<file path="src/rtl/blk_mem_arb_pkg.sv">
// blk_mem_arb_pkg: shared widths, state encoding and read-pipeline entry type for the
// two-requester block RAM arbiter. The optional zero-fill sweep is controlled by the
// BLK_MEM_ARB_CLEAR_EN macro in blk_mem_arb.sv.
package blk_mem_arb_pkg;

    localparam int unsigned ADDR_W = 8;
    localparam int unsigned DATA_W = 32;
    localparam int unsigned BE_W   = 4;
    localparam int unsigned NREQ   = 2;

    // CLEAR only exists when the zero-fill sweep is compiled in.
    typedef enum logic {
        CLEAR = 1'b0,
        RUN   = 1'b1
    } state_e;

    // One slot of the read-latency tracker: a granted read and who issued it.
    typedef struct packed {
        logic valid;
        logic id;
    } pipe_entry_t;

    // Requester index to one-hot response strobe.
    function automatic logic [NREQ-1:0] id_to_onehot(input logic id);
        return id ? 2'b10 : 2'b01;
    endfunction

endpackage

</file>
<file path="src/rtl/blk_mem_arb_if.sv">
// blk_mem_arb_if: request/response channels of both requesters plus the RAM port.
// The slave modport is the arbiter's view; the master modport is the environment
// (requesters and the RAM primitive) seen from the other side.
interface blk_mem_arb_if;
    import blk_mem_arb_pkg::*;

    // Requester side, bit/slice i belongs to requester i.
    logic [NREQ-1:0]             req_valid_i;
    logic [NREQ-1:0]             req_ready_o;
    logic [NREQ-1:0][BE_W-1:0]   req_we_i;
    logic [NREQ-1:0][ADDR_W-1:0] req_addr_i;
    logic [NREQ-1:0][DATA_W-1:0] req_wdata_i;
    logic [NREQ-1:0]             rsp_valid_o;
    logic [DATA_W-1:0]           rsp_rdata_o;

    // RAM port A.
    logic                        mem_en_o;
    logic [BE_W-1:0]             mem_we_o;
    logic [ADDR_W-1:0]           mem_addr_o;
    logic [DATA_W-1:0]           mem_din_o;
    logic [DATA_W-1:0]           mem_dout_i;

    modport slave (
        input  req_valid_i,
        input  req_we_i,
        input  req_addr_i,
        input  req_wdata_i,
        input  mem_dout_i,
        output req_ready_o,
        output rsp_valid_o,
        output rsp_rdata_o,
        output mem_en_o,
        output mem_we_o,
        output mem_addr_o,
        output mem_din_o
    );

    modport master (
        output req_valid_i,
        output req_we_i,
        output req_addr_i,
        output req_wdata_i,
        output mem_dout_i,
        input  req_ready_o,
        input  rsp_valid_o,
        input  rsp_rdata_o,
        input  mem_en_o,
        input  mem_we_o,
        input  mem_addr_o,
        input  mem_din_o
    );

endinterface

</file>
<file path="src/rtl/blk_mem_arb_rr_arb2.sv">
// rr_arb2: two-way round-robin grant. A lone requester always wins; under contention
// the requester that was not granted most recently wins. last_gnt resets to 1 so
// requester 0 wins the first contended cycle.
module rr_arb2 (
    input  logic       clka,
    input  logic       rsta,
    input  logic [1:0] req,
    input  logic       enable,
    output logic [1:0] gnt
);

    logic last_gnt;

    // Combinational grant from the current requests and the previous winner.
    always_comb begin
        gnt = 2'b00;
        if (enable) begin
            case (req)
                2'b01:   gnt = 2'b01;
                2'b10:   gnt = 2'b10;
                2'b11:   gnt = last_gnt ? 2'b01 : 2'b10;
                default: gnt = 2'b00;
            endcase
        end
    end

    // Remember the winner; idle cycles leave the history untouched.
    always_ff @(posedge clka or posedge rsta) begin
        if (rsta) begin
            last_gnt <= 1'b1;
        end else if (|gnt) begin
            last_gnt <= gnt[1];
        end
    end

endmodule

</file>
<file path="src/rtl/blk_mem_arb.sv">
// blk_mem_arb: shares one single-port 256x32 block RAM between two valid/ready
// requesters. One access per cycle, combinational request-to-RAM path, read data
// returned to the issuer RD_LAT cycles after acceptance.
// Define BLK_MEM_ARB_CLEAR_EN to compile in the post-reset zero-fill sweep.
module blk_mem_arb
    import blk_mem_arb_pkg::*;
#(
    // RAM read latency: 1 (output register off) or 2 (output register on).
    parameter int unsigned RD_LAT = 1
) (
    input  logic          clka,
    input  logic          rsta,
    blk_mem_arb_if.slave  bus
);

    state_e                  state_q;
    logic                    run_en;
    logic [NREQ-1:0]         gnt;
    logic                    gnt_any;
    logic                    gnt_id;
    logic                    gnt_is_read;
    pipe_entry_t [RD_LAT-1:0] pipe_q;
    pipe_entry_t             pipe_tail;

    // Grants are suppressed while reset is held so every output shows the reset state.
    assign run_en = (state_q == RUN) && !rsta;

    rr_arb2 u_rr_arb2 (
        .clka   (clka),
        .rsta   (rsta),
        .req    (bus.req_valid_i),
        .enable (run_en),
        .gnt    (gnt)
    );

    assign gnt_any     = |gnt;
    assign gnt_id      = gnt[1];
    assign gnt_is_read = gnt_any && (bus.req_we_i[gnt_id] == '0);

    assign bus.req_ready_o = gnt;

`ifdef BLK_MEM_ARB_CLEAR_EN
    logic [ADDR_W-1:0] clr_cnt_q;

    // Sweep every address once with zeros, then hand the port to the requesters.
    always_ff @(posedge clka or posedge rsta) begin
        if (rsta) begin
            state_q   <= CLEAR;
            clr_cnt_q <= '0;
        end else if (state_q == CLEAR) begin
            clr_cnt_q <= clr_cnt_q + 1'b1;
            if (clr_cnt_q == '1) begin
                state_q <= RUN;
            end
        end
    end
`else
    // Without the sweep the arbiter is permanently in RUN.
    always_ff @(posedge clka or posedge rsta) begin
        if (rsta) begin
            state_q <= RUN;
        end else begin
            state_q <= RUN;
        end
    end
`endif

    // RAM port mux: granted requester's payload, or the zero-fill sweep.
    always_comb begin
        bus.mem_en_o   = 1'b0;
        bus.mem_we_o   = '0;
        bus.mem_addr_o = '0;
        bus.mem_din_o  = '0;
        if (gnt_any) begin
            bus.mem_en_o   = 1'b1;
            bus.mem_we_o   = bus.req_we_i[gnt_id];
            bus.mem_addr_o = bus.req_addr_i[gnt_id];
            bus.mem_din_o  = bus.req_wdata_i[gnt_id];
        end
`ifdef BLK_MEM_ARB_CLEAR_EN
        // No grant is possible in CLEAR, so this never fights the requester path.
        if (state_q == CLEAR) begin
            bus.mem_en_o   = 1'b1;
            bus.mem_we_o   = '1;
            bus.mem_addr_o = clr_cnt_q;
            bus.mem_din_o  = '0;
        end
`endif
    end

    // Track granted reads through the RAM latency; reset drops anything in flight.
    always_ff @(posedge clka or posedge rsta) begin
        if (rsta) begin
            pipe_q <= '0;
        end else begin
            pipe_q[0].valid <= gnt_is_read;
            pipe_q[0].id    <= gnt_id;
            for (int unsigned i = 1; i < RD_LAT; i++) begin
                pipe_q[i] <= pipe_q[i-1];
            end
        end
    end

    assign pipe_tail = pipe_q[RD_LAT-1];

    // Response strobe and data are qualified by the tail entry; data is zero otherwise.
    always_comb begin
        bus.rsp_valid_o = '0;
        bus.rsp_rdata_o = '0;
        if (pipe_tail.valid) begin
            bus.rsp_valid_o = id_to_onehot(pipe_tail.id);
            bus.rsp_rdata_o = bus.mem_dout_i;
        end
    end

endmodule

</file>
<file path="src/flat_wrapper.sv">
// flat-port wrapper written by rule: the top's interface ports become plain ports
module blk_mem_arb_flat import blk_mem_arb_pkg::*;
#(
                                                                           
    parameter int unsigned RD_LAT = 1
)
  (clka, rsta, bus_req_valid_i, bus_req_we_i, bus_req_addr_i, bus_req_wdata_i, bus_mem_dout_i, bus_req_ready_o, bus_rsp_valid_o, bus_rsp_rdata_o, bus_mem_en_o, bus_mem_we_o, bus_mem_addr_o, bus_mem_din_o);
  blk_mem_arb_if bus_i ();
  input  logic clka;
  input  logic rsta;
  input wire logic [$bits(bus_i.req_valid_i)-1:0] bus_req_valid_i;
  input wire logic [$bits(bus_i.req_we_i)-1:0] bus_req_we_i;
  input wire logic [$bits(bus_i.req_addr_i)-1:0] bus_req_addr_i;
  input wire logic [$bits(bus_i.req_wdata_i)-1:0] bus_req_wdata_i;
  input wire logic [$bits(bus_i.mem_dout_i)-1:0] bus_mem_dout_i;
  output wire logic [$bits(bus_i.req_ready_o)-1:0] bus_req_ready_o;
  output wire logic [$bits(bus_i.rsp_valid_o)-1:0] bus_rsp_valid_o;
  output wire logic [$bits(bus_i.rsp_rdata_o)-1:0] bus_rsp_rdata_o;
  output wire logic [$bits(bus_i.mem_en_o)-1:0] bus_mem_en_o;
  output wire logic [$bits(bus_i.mem_we_o)-1:0] bus_mem_we_o;
  output wire logic [$bits(bus_i.mem_addr_o)-1:0] bus_mem_addr_o;
  output wire logic [$bits(bus_i.mem_din_o)-1:0] bus_mem_din_o;
  assign bus_i.req_valid_i = bus_req_valid_i;
  assign bus_i.req_we_i = bus_req_we_i;
  assign bus_i.req_addr_i = bus_req_addr_i;
  assign bus_i.req_wdata_i = bus_req_wdata_i;
  assign bus_i.mem_dout_i = bus_mem_dout_i;
  assign bus_req_ready_o = bus_i.req_ready_o;
  assign bus_rsp_valid_o = bus_i.rsp_valid_o;
  assign bus_rsp_rdata_o = bus_i.rsp_rdata_o;
  assign bus_mem_en_o = bus_i.mem_en_o;
  assign bus_mem_we_o = bus_i.mem_we_o;
  assign bus_mem_addr_o = bus_i.mem_addr_o;
  assign bus_mem_din_o = bus_i.mem_din_o;
  blk_mem_arb #(.RD_LAT(RD_LAT)) u_core (.clka(clka), .rsta(rsta), .bus(bus_i));
endmodule
</file>
<file path="config.mk">
export PLATFORM = ihp-sg13g2
export DESIGN_NAME = blk_mem_arb_flat
export DESIGN_NICKNAME = d
export VERILOG_FILES = /design/src/rtl/blk_mem_arb_pkg.sv /design/src/rtl/blk_mem_arb_if.sv /design/src/rtl/blk_mem_arb_rr_arb2.sv /design/src/rtl/blk_mem_arb.sv /design/src/flat_wrapper.sv
export SDC_FILE = /design/constraint.sdc
export NUM_CORES = 1
export LEC_CHECK = 0
export BUFFER_PORTS_ARGS = -buffer_cell sg13g2_buf_2
export CAP_MARGIN = 20
export CELL_PAD_IN_SITES_DETAIL_PLACEMENT = 1
export CELL_PAD_IN_SITES_GLOBAL_PLACEMENT = 1
export CORE_ASPECT_RATIO = 1.1
export CORE_MARGIN = 25
export CORE_UTILIZATION = 18
export DETAILED_ROUTE_END_ITERATION = 12
export GPL_TIMING_DRIVEN = 1
export MAX_ROUTING_LAYER = Metal4
export PLACE_DENSITY = 0.88
export SYNTH_ARGS = -nofsm -noshare
export SYNTH_HDL_FRONTEND = slang
export SYNTH_HIERARCHICAL = 1
export SYNTH_SLANG_ARGS = --single-unit
</file>
<file path="constraint.sdc">
create_clock -name clka -period 3.2 [get_ports clka]
set_clock_uncertainty 0.05 [all_clocks]
set_input_delay 0.64 -clock clka [delete_from_list [all_inputs] [get_ports clka]]
set_output_delay 0.64 -clock clka [all_outputs]
set_load 0.02 [all_outputs]
</file>
Yosys cells after proc, flatten, opt, wreduce, memory -nomap -nowiden
Index checks and enable logic that the tools add are counted.
{"block": "totals", "ff_bits": 3, "latch_bits": 0, "mem_bits_rw": 0, "mem_bits_ro": 0, "output_inout_bits": 81, "wordCells": 26, "mem_count": 0}
{"block": "classes", "n_addsub": 0, "n_mul": 0, "n_div": 0, "magnitude_cmp": 1, "eq_ne": 3, "shift": 0, "mux": 16, "bitwise": 0, "n_reduce_logical": 3}
{"cell": "32-bit 2-to-1 mux", "n": 4}
{"cell": "8-bit 2-to-1 mux", "n": 3}
{"cell": "4-bit 2-to-1 mux", "n": 3}
{"cell": "2-bit 2-to-1 mux", "n": 4}
{"cell": "2-bit case mux with 3 select lines", "n": 1}
{"cell": "2-bit == test, second input constant", "n": 2}
{"cell": "4-bit zero test", "n": 1}
{"cell": "2-bit by 1-bit == test with 1-bit output, second input constant", "n": 1}
{"cell": "1-bit by 2-bit less-than comparator with 1-bit output, second input constant", "n": 1}
{"cell": "2-bit OR reduction", "n": 1}
{"cell": "1-bit logical AND", "n": 1}
{"cell": "1-bit 2-to-1 mux", "n": 1}

Depth between registers and ports, before layout
Gate-level depths: netlist (run 1).
{"block": "logic_depth", "ltp_word": 7, "ltp_mapped": 9}

Cells and area by module
The synthesis (run 1) kept the hierarchy.
{"mod": "blk_mem_arb", "n_inst": 1, "cells_per_inst": 151, "area_each_um2": 1642.3, "seq_area_each_um2": 98.0}
{"mod": "rr_arb2", "n_inst": 1, "cells_per_inst": 9, "area_each_um2": 116.1, "seq_area_each_um2": 49.0}

Least setup slack after synthesis (run 1)
OpenSTA, ideal clock, no wires.
{"block": "synth_timing", "path_kind": "input -> output", "start": "input rsta", "end": "output bus_mem_addr_o[7]", "t_arrival_ns": 1.553, "t_required_ns": 2.510, "path_slack_ns": 0.957, "cell_stages": 8, "n_path_buf": 2, "cell_sequence": "inv_1 > nand2_1 > a21oi_1 > nor2b_2 > buf_8 > buf_16 > a22oi_1 > inv_1"}
{"element": "from (decl)", "line": "flat_wrapper.sv:10", "rtl": "input logic rsta;"}
{"element": "2-bit 2-to-1 mux", "line": "blk_mem_arb_rr_arb2.sv:17", "rtl": "if (enable) begin"}
{"element": "named net bus_req_ready_o[0]", "line": "flat_wrapper.sv:16", "rtl": "output wire logic [$bits(bus_i.req_ready_o)-1:0] bus_req_ready_o;"}
{"element": "2-bit OR reduction", "line": "blk_mem_arb.sv:36", "rtl": "assign gnt_any = |gnt;"}
{"element": "8-bit 2-to-1 mux", "line": "blk_mem_arb.sv:74", "rtl": "if (gnt_any) begin"}
{"element": "to (decl)", "line": "flat_wrapper.sv:21", "rtl": "output wire logic [$bits(bus_i.mem_addr_o)-1:0] bus_mem_addr_o;"}
The timed path passes the listed nets, and every way through them passes these cells. The select of a mux whose other input is x is not followed.

Final worst setup path (run 1)
{"block": "layout_timing", "start": "input rsta", "end": "output bus_mem_din_o[30]"}
{"block": "layout_via", "elab_chain_len": 4}
{"element": "2-bit 2-to-1 mux *", "line": "blk_mem_arb_rr_arb2.sv:17"}
{"element": "32-bit 2-to-1 mux (implied by the code) (2 in a row)", "line": "blk_mem_arb.sv:78", "rtl": "bus.mem_din_o = bus.req_wdata_i[gnt_id];"}
{"element": "32-bit 2-to-1 mux *", "line": "blk_mem_arb.sv:74"}
{"element": "to (decl)", "line": "flat_wrapper.sv:22", "rtl": "output wire logic [$bits(bus_i.mem_din_o)-1:0] bus_mem_din_o;"}
Mark *: on every way between the ends. The rest lies on a longest branch, timed or not. The select of a mux whose other input is x is not followed.

==> run summary, run 1 <==
status -> finished clean
Clk Latency, worst-skew pair -> 0.15 ns
ys flop type -> dfrbpq_1
RSZ-0062 raised after global routing -> no
CTS Hold Bufs -> 0
Sum Neg Setup Slack -> 0 ns
Post-CTS Setup Repair Bufs -> 0
Initial Utilization -> 18.4%
CTS max path bufs -> 2
WL Metal4 -> 71 um
first-pass GRT wire length -> 16300 um
Hold Path Class -> reg2reg
total wire length -> 11800 um
Internal Power -> 171 uW
pwr dens -> 81.3 nW/um^2
vias in the first global route -> 1949
startpoint types -> input pin
Placer Congestion -> 0.761
Tcrit/Tclk final -> 84.0%
commonest non-fill, non-tap cells in the layout -> 204 x buf_2, 45 x inv_1, 41 x a22oi_1, 35 x and2_1, 18 x buf_1
number of unique standard cell types used by synthesis -> 19
CTS sink count -> 3
Gate power share -> 61.9%
Worst R2R End -> u_core/pipe_q[1]
num rows -> 27
FF+latch count, synth -> 3
commonest non-fill, non-tap cell in the layout -> buf_2
sequential share of the synthesized area -> 8.36%
gr ovfl total -> 0
TritonRoute pass-1 iters -> 4
TritonCTS clock tree -> done
Worst-Margin Slew -> 0.274 ns
CP max stage delay -> 0.24 ns
CTS Buf Count -> 3
CTS H-Tree Depth -> 1
WP buf/inv -> 6
Setup crit end kind -> output pin
Psw -> 104 uW
WHS Path Cells -> 1
Avg Cell Area, Syn -> 11.0 sq um
LEAKAGE -> 0.365 uW
total track usage -> 9.54%
Max Clk Rate -> 372 MHz
core area -> 9550 sq um
die height -> 154 um
area grow syn2layout -> 92.5%
share of layout cells above drive strength 1 -> 56.3%
hold path endpoint -> u_core/u_rr_arb2/last_gnt
CTS clk-pin slew, worst paths -> 0.03 ns
CP Data Arrival Time -> 2.00 ns
Hold Violations, Final -> 0
port bufs -> 204
count of final max-slew check failures -> 0
crit-path leading delay family -> buffers and inverters
Ys Warns -> 5
Critical-path top delay cell -> nor2b_2
R2R depth -> 6
final worst slack -> 0.514 ns
cts repair resizes -> 0
Metal2 WL -> 5750 um
Placement Setup Slack -> 0.489 ns
Well-Tap Cells -> 0
hpwl dp -> 11000 um
cell area after synthesis -> 1760 sq um
max-fanout violation count -> 0
crit-path max FO -> 8
Inserted Diodes -> 0
final setup violation count -> 0
Clock Power Share -> 17.6%
Max-cap violations -> 0
Cells after Synth -> 160
CP cell instances -> buf_2 > inv_1 > nand2_1 > a21oi_1 > nor2b_2 > buf_1 > buf_1 > a22oi_1 > inv_1 > buf_2
maximum VDD drop -> 1.22 mV
FF-to-FF Start -> u_core/u_rr_arb2/last_gnt
crit path time final -> 2.69 ns
DR WL/cell -> 31.9 um
Die X -> 144 um
total die area -> 22200 sq um
via count -> 1760
DRC -> 0
pin count of the biggest net entering global routing -> 9
syn_nets -> 284
max-slew headroom at the worst pin -> 89.1%
DR iter-0 viols -> 48
critical hold path startpoint -> u_core/u_rr_arb2/last_gnt
CP Data Required Time -> 2.51 ns
Metal3 Wirelength -> 6000 um
Switching Share -> 37.7%
R2R Setup Slk -> 2.07 ns
number of nets in the layout -> 496
Flop pwr share -> 20.5%
post-route ant nets -> 0
I/O pin count -> 205
critical path class -> in2out
drt via density -> 4.74
CP Launch Point -> rsta
initial antenna violation count -> 0
FILL cells -> 817
CTS Root Cell -> buf_4
## metal layers
metal | up-vias | GRT usage [%] | share of wire, %
Metal3 | 20 | 12.5 | 51
Metal2 | 798 | 15.2 | 49
Metal1 | 942 | - | -
Metal5 | - | - | 0
Metal4 | 0 | 0 | 0.60
## per-stage QoR
stage          util [%]  std cells  hold slack, ns  instance area [sq um]  power (uW)
2_1_floorplan         -        160           0.220                   1760         153
3_3_place_gp       34.9        367           0.244                   3340         223
3_5_place_dp       34.9        367           0.242                   3340         228
4_1_cts            35.5        371           0.250                   3390         277
5_1_grt            35.5        371           0.270                   3390         295
6_report           35.5        371           0.247                   3390         275
## cell families (layout without fill, tap and decap cells)
family                 Yosys count  after routing  synth area share [%]
AO/OA/AOI/OAI                   48             48                  29.1
flip-flops                       3              3                  8.36
AND/OR/NAND/NOR                 50             50                  26.0
buffers and inverters           59            270                  36.5
## how the worst max path moves through the flow
stage	to	cells after the start
detailed placement	bus_mem_addr_o[3]	10
CTS	bus_mem_addr_o[3]	10
global route	bus_mem_addr_o[3]	10
finish	bus_mem_din_o[30]	10
floorplan	bus_mem_addr_o[7]	8
global placement	bus_mem_addr_o[5]	10
## flip-flops by register name (all words and copies together), names as in the netlist
register,cells
u_core/pipe_q,2
u_core/u_rr_arb2/last_gnt,1
## synth_stat cells, types with 2 or more instances
cell type | n | share of area, %
nand2b_1 | 2 | 1.0
a21oi_1 | 3 | 1.5
a22oi_1 | 41 | 25
buf_16 | 5 | 13
buf_2 | 3 | 1.5
nand2_1 | 7 | 2.9
o21ai_1 | 3 | 1.5
and2_1 | 35 | 18
dfrbpq_1 | 3 | 8.4
buf_8 | 6 | 8.0
inv_1 | 44 | 14
## power groups by stage
stage | combinational (uW) | sequential (uW) | clock (uW)
after global placement | 166 | 56.8 | 0
final | 170 | 56.3 | 48.4
after global routing | 185 | 56.7 | 53.1
after detailed placement | 171 | 56.8 | 0
after CTS | 172 | 56.4 | 49.1
after floorplan | 96.5 | 56.2 | 0
## worst register-to-register path, stage by stage, from the launching register on
cell and delay (ns):
dfrbpq_1 0.19, nand2b_1 0.09, and2_1 0.11, buf_1 0.14, buf_1 0.15, nor4_2 0.15
a21o_1 0.13
## layout make-up
| type | instances | area (sq um) | share of cell area [%] |
|---|---|---|---|
| inverters | 44 | 240 | 7.07 |
| clock buffers | 3 | 43.5 | 1.29 |
| repair buffers | 222 | 1980 | 58.5 |
| multi-input cells | 98 | 971 | 28.7 |
| clock inverters | 1 | 5.44 | 0.161 |
| flip-flops and latches | 3 | 147 | 4.34 |
No activity file was read; power rests on OpenSTA's default activity.
==> inputs of run 2 (changes only) <==
--- a/config.mk
+++ b/config.mk
@@ -11,11 +11,11 @@
 export CELL_PAD_IN_SITES_GLOBAL_PLACEMENT = 1
 export CORE_ASPECT_RATIO = 1.1
 export CORE_MARGIN = 25
-export CORE_UTILIZATION = 18
+export CORE_UTILIZATION = 15
 export DETAILED_ROUTE_END_ITERATION = 12
 export GPL_TIMING_DRIVEN = 1
 export MAX_ROUTING_LAYER = Metal4
-export PLACE_DENSITY = 0.88
+export PLACE_DENSITY = 0.78
 export SYNTH_ARGS = -nofsm -noshare
 export SYNTH_HDL_FRONTEND = slang
 export SYNTH_HIERARCHICAL = 1
==> constraint.sdc (replaced) <==
create_clock -name clka -period 2.27 [get_ports clka]
set_clock_uncertainty 0.05 [all_clocks]
set_input_delay 0.454 -clock clka [delete_from_list [all_inputs] [get_ports clka]]
set_output_delay 0.454 -clock clka [all_outputs]
set_load 0.02 [all_outputs]
==> run summary, run 2 (synthesis gave the netlist of run 1 again) <==
Post-CTS Setup Repair Bufs -> 0 (unchanged)
Placer Congestion -> 0.800 (+5.0%)
startpoint types -> input pin
num rows -> 29 (+7.4%)
port bufs -> 204 (unchanged)
I/O pin count -> 205 (unchanged)
CTS Hold Bufs -> 0 (unchanged)
register bank with the most flops -> u_core/pipe_q
LEAKAGE -> 0.470 uW (+29%)
Clk Latency, worst-skew pair -> 0.15 ns (about the same)
CTS sink count -> 3 (unchanged)
Well-Tap Cells -> 0 (unchanged)
via count -> 1679 (-4.6%)
Final Core Density -> 30.3% (-5.2 points)
placed cells -> 370 (+0.82%)
CTS H-Tree Depth -> 1 (unchanged)
pwr dens -> 114 nW/um^2 (+41%)
DR iter-0 viols -> 52 (+8.3%)
RSZ-0062 raised after global routing -> no
commonest non-fill, non-tap cell in the layout -> buf_2
Sum Neg Setup Slack -> 0 ns (unchanged)
CTS clk-pin slew, worst paths -> 0.03 ns (about the same)
Initial Utilization -> 15.6% (-2.8 points)
total wire length -> 12100 um (+2.7%)
Cell Count, Final, Fillers Out -> 374 (+0.81%)
Tcrit/Tclk final -> 90.1%
final setup violation count -> 0 (unchanged)
CP Data Arrival Time -> 1.54 ns (-0.46 ns)
count of final max-slew check failures -> 0 (unchanged)
crit-path max FO -> 8 (unchanged)
commonest non-fill, non-tap cells in the layout -> 206 x buf_2, 45 x inv_1, 41 x a22oi_1, 35 x and2_1, 19 x buf_1
DRC -> 0 (unchanged)
TritonRoute pass-1 iters -> 4 (unchanged)
Setup crit end kind -> output pin
CTS Root Cell -> buf_4
Hold Path Class -> reg2reg
pin count of the biggest net entering global routing -> 9 (unchanged)
gr ovfl total -> 0 (unchanged)
number of nets in the layout -> 499 (+0.60%)
hpwl dp -> 11400 um (+3.4%)
biggest regs -> u_core/pipe_q (2), u_core/u_rr_arb2/last_gnt (1)
Hold Violations, Final -> 0 (unchanged)
CP Data Required Time -> 1.77 ns (-0.74 ns)
core area -> 11300 sq um (+18%)
Die X -> 153 um (+6.2%)
Max Clk Rate -> 489 MHz
crit path time final -> 2.05 ns
Placement Setup Slack -> 0.223 ns (-0.267 ns)
CTS Buf Count -> 3 (unchanged)
CTS max path bufs -> 2 (unchanged)
critical path class -> in2out
initial antenna violation count -> 0 (unchanged)
total die area -> 25100 sq um (+13%)
status -> finished clean
share of layout cells above drive strength 1 -> 56.4% (+0.083 points)
maximum VDD drop -> 0.908 mV (-26%)
Max-cap violations -> 0 (unchanged)
post-route ant nets -> 0 (unchanged)
TritonCTS clock tree -> done
Largest register FFs -> 2 (unchanged)
die height -> 164 um (+6.4%)
max-fanout violation count -> 0 (unchanged)
vias in the first global route -> 1869 (-4.1%)
FILL cells -> 955 (+17%)
cts repair resizes -> 0 (unchanged)
area grow syn2layout -> 93.9%
DR WL/cell -> 32.5 um (+1.9%)
max-slew headroom at the worst pin -> 93.3% (+4.2 points)
drt via density -> 4.49 (-5.4%)
Inserted Diodes -> 0 (unchanged)
final worst slack -> 0.225 ns (-0.289 ns)
total track usage -> 8.69% (-0.85 points)
first-pass GRT wire length -> 16500 um (+1.5%)
Worst-Margin Slew -> 0.168 ns (-0.106 ns)
[run 2: cell count changes in the layout (fill, tap and decap cells not counted), sizes merged]
cell,change
buf,+3
[run 2: worst max-delay path, stage by stage]
cell	delay, ns
buf_2	0.06
inv_1	0.09
nand2_1	0.07
a21oi_1	0.09
nor2b_2	0.21
buf_1	0.17
buf_1	0.16
a22oi_1	0.09
inv_1	0.04
buf_2	0.10
[run 2: path summary, 6_finish.rpt]
path	startpoint	endpoint	slack, ns	depth (start not counted)
max	rsta	bus_mem_din_o[6]	0.22	10
min	u_core/u_rr_arb2/last_gnt	u_core/u_rr_arb2/last_gnt	0.25	1
max reg2reg	u_core/u_rr_arb2/last_gnt	u_core/pipe_q[1]	1.28	6
min reg2reg	u_core/u_rr_arb2/last_gnt	u_core/u_rr_arb2/last_gnt	0.25	1
max in group asynchronous	rsta	u_core/pipe_q[1]	1.62	2
min in group asynchronous	rsta	u_core/u_rr_arb2/last_gnt	0.45	2
[run 2: final cells by class]
type / instances / area [sq um] / share of cell area, %
Multi-Input combinational cell: 98 / 971 / 28.4
Inverter: 44 / 240 / 7.02
Clock inverter: 1 / 5.44 / 0.159
Sequential cell: 3 / 147 / 4.31
Clock buffer: 3 / 43.5 / 1.28
Timing Repair Buffer: 225 / 2010 / 58.8
[run 2: report_power, final]
group / internal, uW / switching (uW)
Clock: 49.2 / 18.4
Sequential: 77.1 / 2.43
Combinational: 116 / 126
[run 2: metal layers]
metal / track usage [%] / vias to the layer above / wire length (um)
Metal3: 11.7 / 14 / 6420
Metal4: 0 / 0 / 61
Metal2: 13.5 / 718 / 5660
Metal1: - / 947 / -
Metal5: - / - / 0
[run 2: through the flow]
stage / hold WS [ns] / area [sq um] / power (uW)
2_1_floorplan: 0.220 / 1760 / 215
3_3_place_gp: 0.243 / 3360 / 318
3_5_place_dp: 0.250 / 3360 / 324
4_1_cts: 0.260 / 3410 / 394
5_1_grt: 0.280 / 3410 / 419
6_report: 0.254 / 3410 / 390
==> inputs of run 3 (changes only) <==
--- a/config.mk
+++ b/config.mk
@@ -6,11 +6,10 @@
 export NUM_CORES = 1
 export LEC_CHECK = 0
 export BUFFER_PORTS_ARGS = -buffer_cell sg13g2_buf_2
-export CAP_MARGIN = 20
 export CELL_PAD_IN_SITES_DETAIL_PLACEMENT = 1
 export CELL_PAD_IN_SITES_GLOBAL_PLACEMENT = 1
 export CORE_ASPECT_RATIO = 1.1
-export CORE_MARGIN = 25
+export CORE_MARGIN = 35
 export CORE_UTILIZATION = 15
 export DETAILED_ROUTE_END_ITERATION = 12
 export GPL_TIMING_DRIVEN = 1
==> run summary, run 3 (synthesis gave the netlist of run 1 again) <==
cts repair resizes -> 0 (unchanged)
FILL cells -> 973 (+1.9%)
Post-CTS Setup Repair Bufs -> 0 (unchanged)
Setup crit end kind -> output pin
CTS clk-pin slew, worst paths -> 0.03 ns (about the same)
area grow syn2layout -> 93.6%
crit path time final -> 2.07 ns (+0.0275 ns)
commonest non-fill, non-tap cell in the layout -> buf_2
final setup violation count -> 0 (unchanged)
commonest non-fill, non-tap cells in the layout -> 206 x buf_2, 45 x inv_1, 41 x a22oi_1, 35 x and2_1, 15 x buf_1
core area -> 11300 sq um (+0.47%)
Hold Path Class -> reg2reg
biggest regs -> u_core/pipe_q (2), u_core/u_rr_arb2/last_gnt (1)
via count -> 1748 (+4.1%)
Post-DP Area -> 3360 sq um (-0.16%)
CTS Root Cell -> buf_4
first-pass GRT wire length -> 18200 um (+10%)
max-fanout violation count -> 0 (unchanged)
maximum VDD drop -> 1.35 mV (+49%)
post-route ant nets -> 0 (unchanged)
vias in the first global route -> 1795 (-4.0%)
placed cells -> 367 (-0.81%)
FF-to-FF Start -> u_core/u_rr_arb2/last_gnt
pwr dens -> 116 nW/um^2 (+1.4%)
Multi-input gate area -> 971 sq um (unchanged)
DR WL/cell -> 38.1 um (+17%)
DR iter-0 viols -> 69 (+33%)
count of final max-slew check failures -> 0 (unchanged)
CTS H-Tree Depth -> 1 (unchanged)
RSZ-0062 raised after global routing -> no
startpoint types -> input pin
Sum Neg Setup Slack -> 0 ns (unchanged)
total track usage -> 7.79% (-0.90 points)
Metal2 WL -> 5800 um (+2.5%)
Initial Utilization -> 15.6% (-0.073 points)
R2R depth -> 7 (+1)
hpwl dp -> 13200 um (+16%)
CTS max path bufs -> 2 (unchanged)
Max Clk Rate -> 483 MHz (-1.3%)
LEAKAGE -> 0.470 uW (about the same)
die height -> 184 um (+12%)
Clk Latency, worst-skew pair -> 0.15 ns (about the same)
port bufs -> 204 (unchanged)
critical path class -> in2out
DRC -> 0 (unchanged)
Inserted Diodes -> 0 (unchanged)
number of nets in the layout -> 496 (-0.60%)
Worst-Margin Slew -> 0.182 ns (+0.0137 ns)
I/O pin count -> 205 (unchanged)
total die area -> 31800 sq um (+27%)
max-slew headroom at the worst pin -> 92.7% (-0.55 points)
initial antenna violation count -> 0 (unchanged)
register bank with the most flops -> u_core/pipe_q
R2R Setup Slk -> 1.01 ns (-0.27 ns)
Die X -> 173 um (+13%)
num rows -> 29 (unchanged)
gr ovfl total -> 0 (unchanged)
CP Data Required Time -> 1.77 ns (about the same)
FF+latch area -> 147 sq um (unchanged)
Well-Tap Cells -> 0 (unchanged)
share of layout cells above drive strength 1 -> 57.1% (+0.73 points)
Worst R2R End -> u_core/pipe_q[1]
total wire length -> 14100 um (+16%)
Placer Congestion -> 0.812 (+1.5%)
Metal3 Wirelength -> 8170 um (+27%)
crit-path max FO -> 8 (unchanged)
TritonCTS clock tree -> done
TritonRoute pass-1 iters -> 4 (unchanged)
CTS sink count -> 3 (unchanged)
CP Launch Point -> rsta
WHS Path Cells -> 1 (unchanged)
fin area -> 3410 sq um (-0.16%)
Max-cap violations -> 0 (unchanged)
CTS Hold Bufs -> 0 (unchanged)
CP Data Arrival Time -> 1.57 ns (+0.03 ns)
WL Metal4 -> 151 um (+150%)
drt via density -> 4.71 (+5.0%)
Tcrit/Tclk final -> 91.3% (+1.2 points)
CP endpoint -> bus_mem_din_o[31]
CTS Buf Count -> 3 (unchanged)
Hold Violations, Final -> 0 (unchanged)
Cell Count, Final, Fillers Out -> 371 (-0.80%)
status -> finished clean
Largest register FFs -> 2 (unchanged)
pin count of the biggest net entering global routing -> 9 (unchanged)
-- run 3: cell type report --
cell class | count | area share (%)
Clock buffer | 3 | 1.28
Multi-Input combinational cell | 98 | 28.5
Inverter | 44 | 7.03
Timing Repair Buffer | 222 | 58.7
Clock inverter | 1 | 0.160
Sequential cell | 3 | 4.31
-- run 3: how the worst min path moves through the flow --
stage,startpoint,end
after global routing,u_core/u_rr_arb2/last_gnt,u_core/u_rr_arb2/last_gnt
after detailed placement,u_core/u_rr_arb2/last_gnt,u_core/u_rr_arb2/last_gnt
final,u_core/u_rr_arb2/last_gnt,u_core/u_rr_arb2/last_gnt
after floorplan,u_core/u_rr_arb2/last_gnt,u_core/u_rr_arb2/last_gnt
after global placement,u_core/u_rr_arb2/last_gnt,u_core/u_rr_arb2/last_gnt
after CTS,u_core/u_rr_arb2/last_gnt,u_core/u_rr_arb2/last_gnt
-- run 3: metrics by stage --
| step | total power, uW | hold slack, ns | util (%) | setup slack, ns |
|---|---|---|---|---|
| finish | 395 | 0.256 | 30.1 | 0.197 |
| global route | 421 | 0.274 | 30.1 | 0.0660 |
| CTS | 399 | 0.259 | 30.1 | 0.174 |
| detailed placement | 330 | 0.249 | 29.7 | 0.181 |
| global placement | 323 | 0.246 | 29.7 | 0.268 |
| floorplan | 215 | 0.220 | - | 0.399 |
-- run 3: critical path, cell delays in order --
cell     delay, ns
buf_2         0.06
inv_1         0.08
and2_1        0.11
and2_1        0.14
nor2b_2       0.18
buf_8         0.14
buf_1         0.16
a22oi_1       0.10
inv_1         0.04
buf_2         0.11
-- run 3: where the power goes --
group          switching, uW  total (uW)  internal (uW)
clock                   18.1        67.7           49.2
sequential              2.64        79.7           77.1
combinational            130         247            117
-- run 3: per-layer routing --
metal | part of all wire, % | track usage, % | vias up
Metal5 | 0 | - | -
Metal3 | 58 | 11.6 | 14
Metal1 | - | - | 942
Metal2 | 41 | 10.7 | 792
Metal4 | 1.1 | 0 | 0
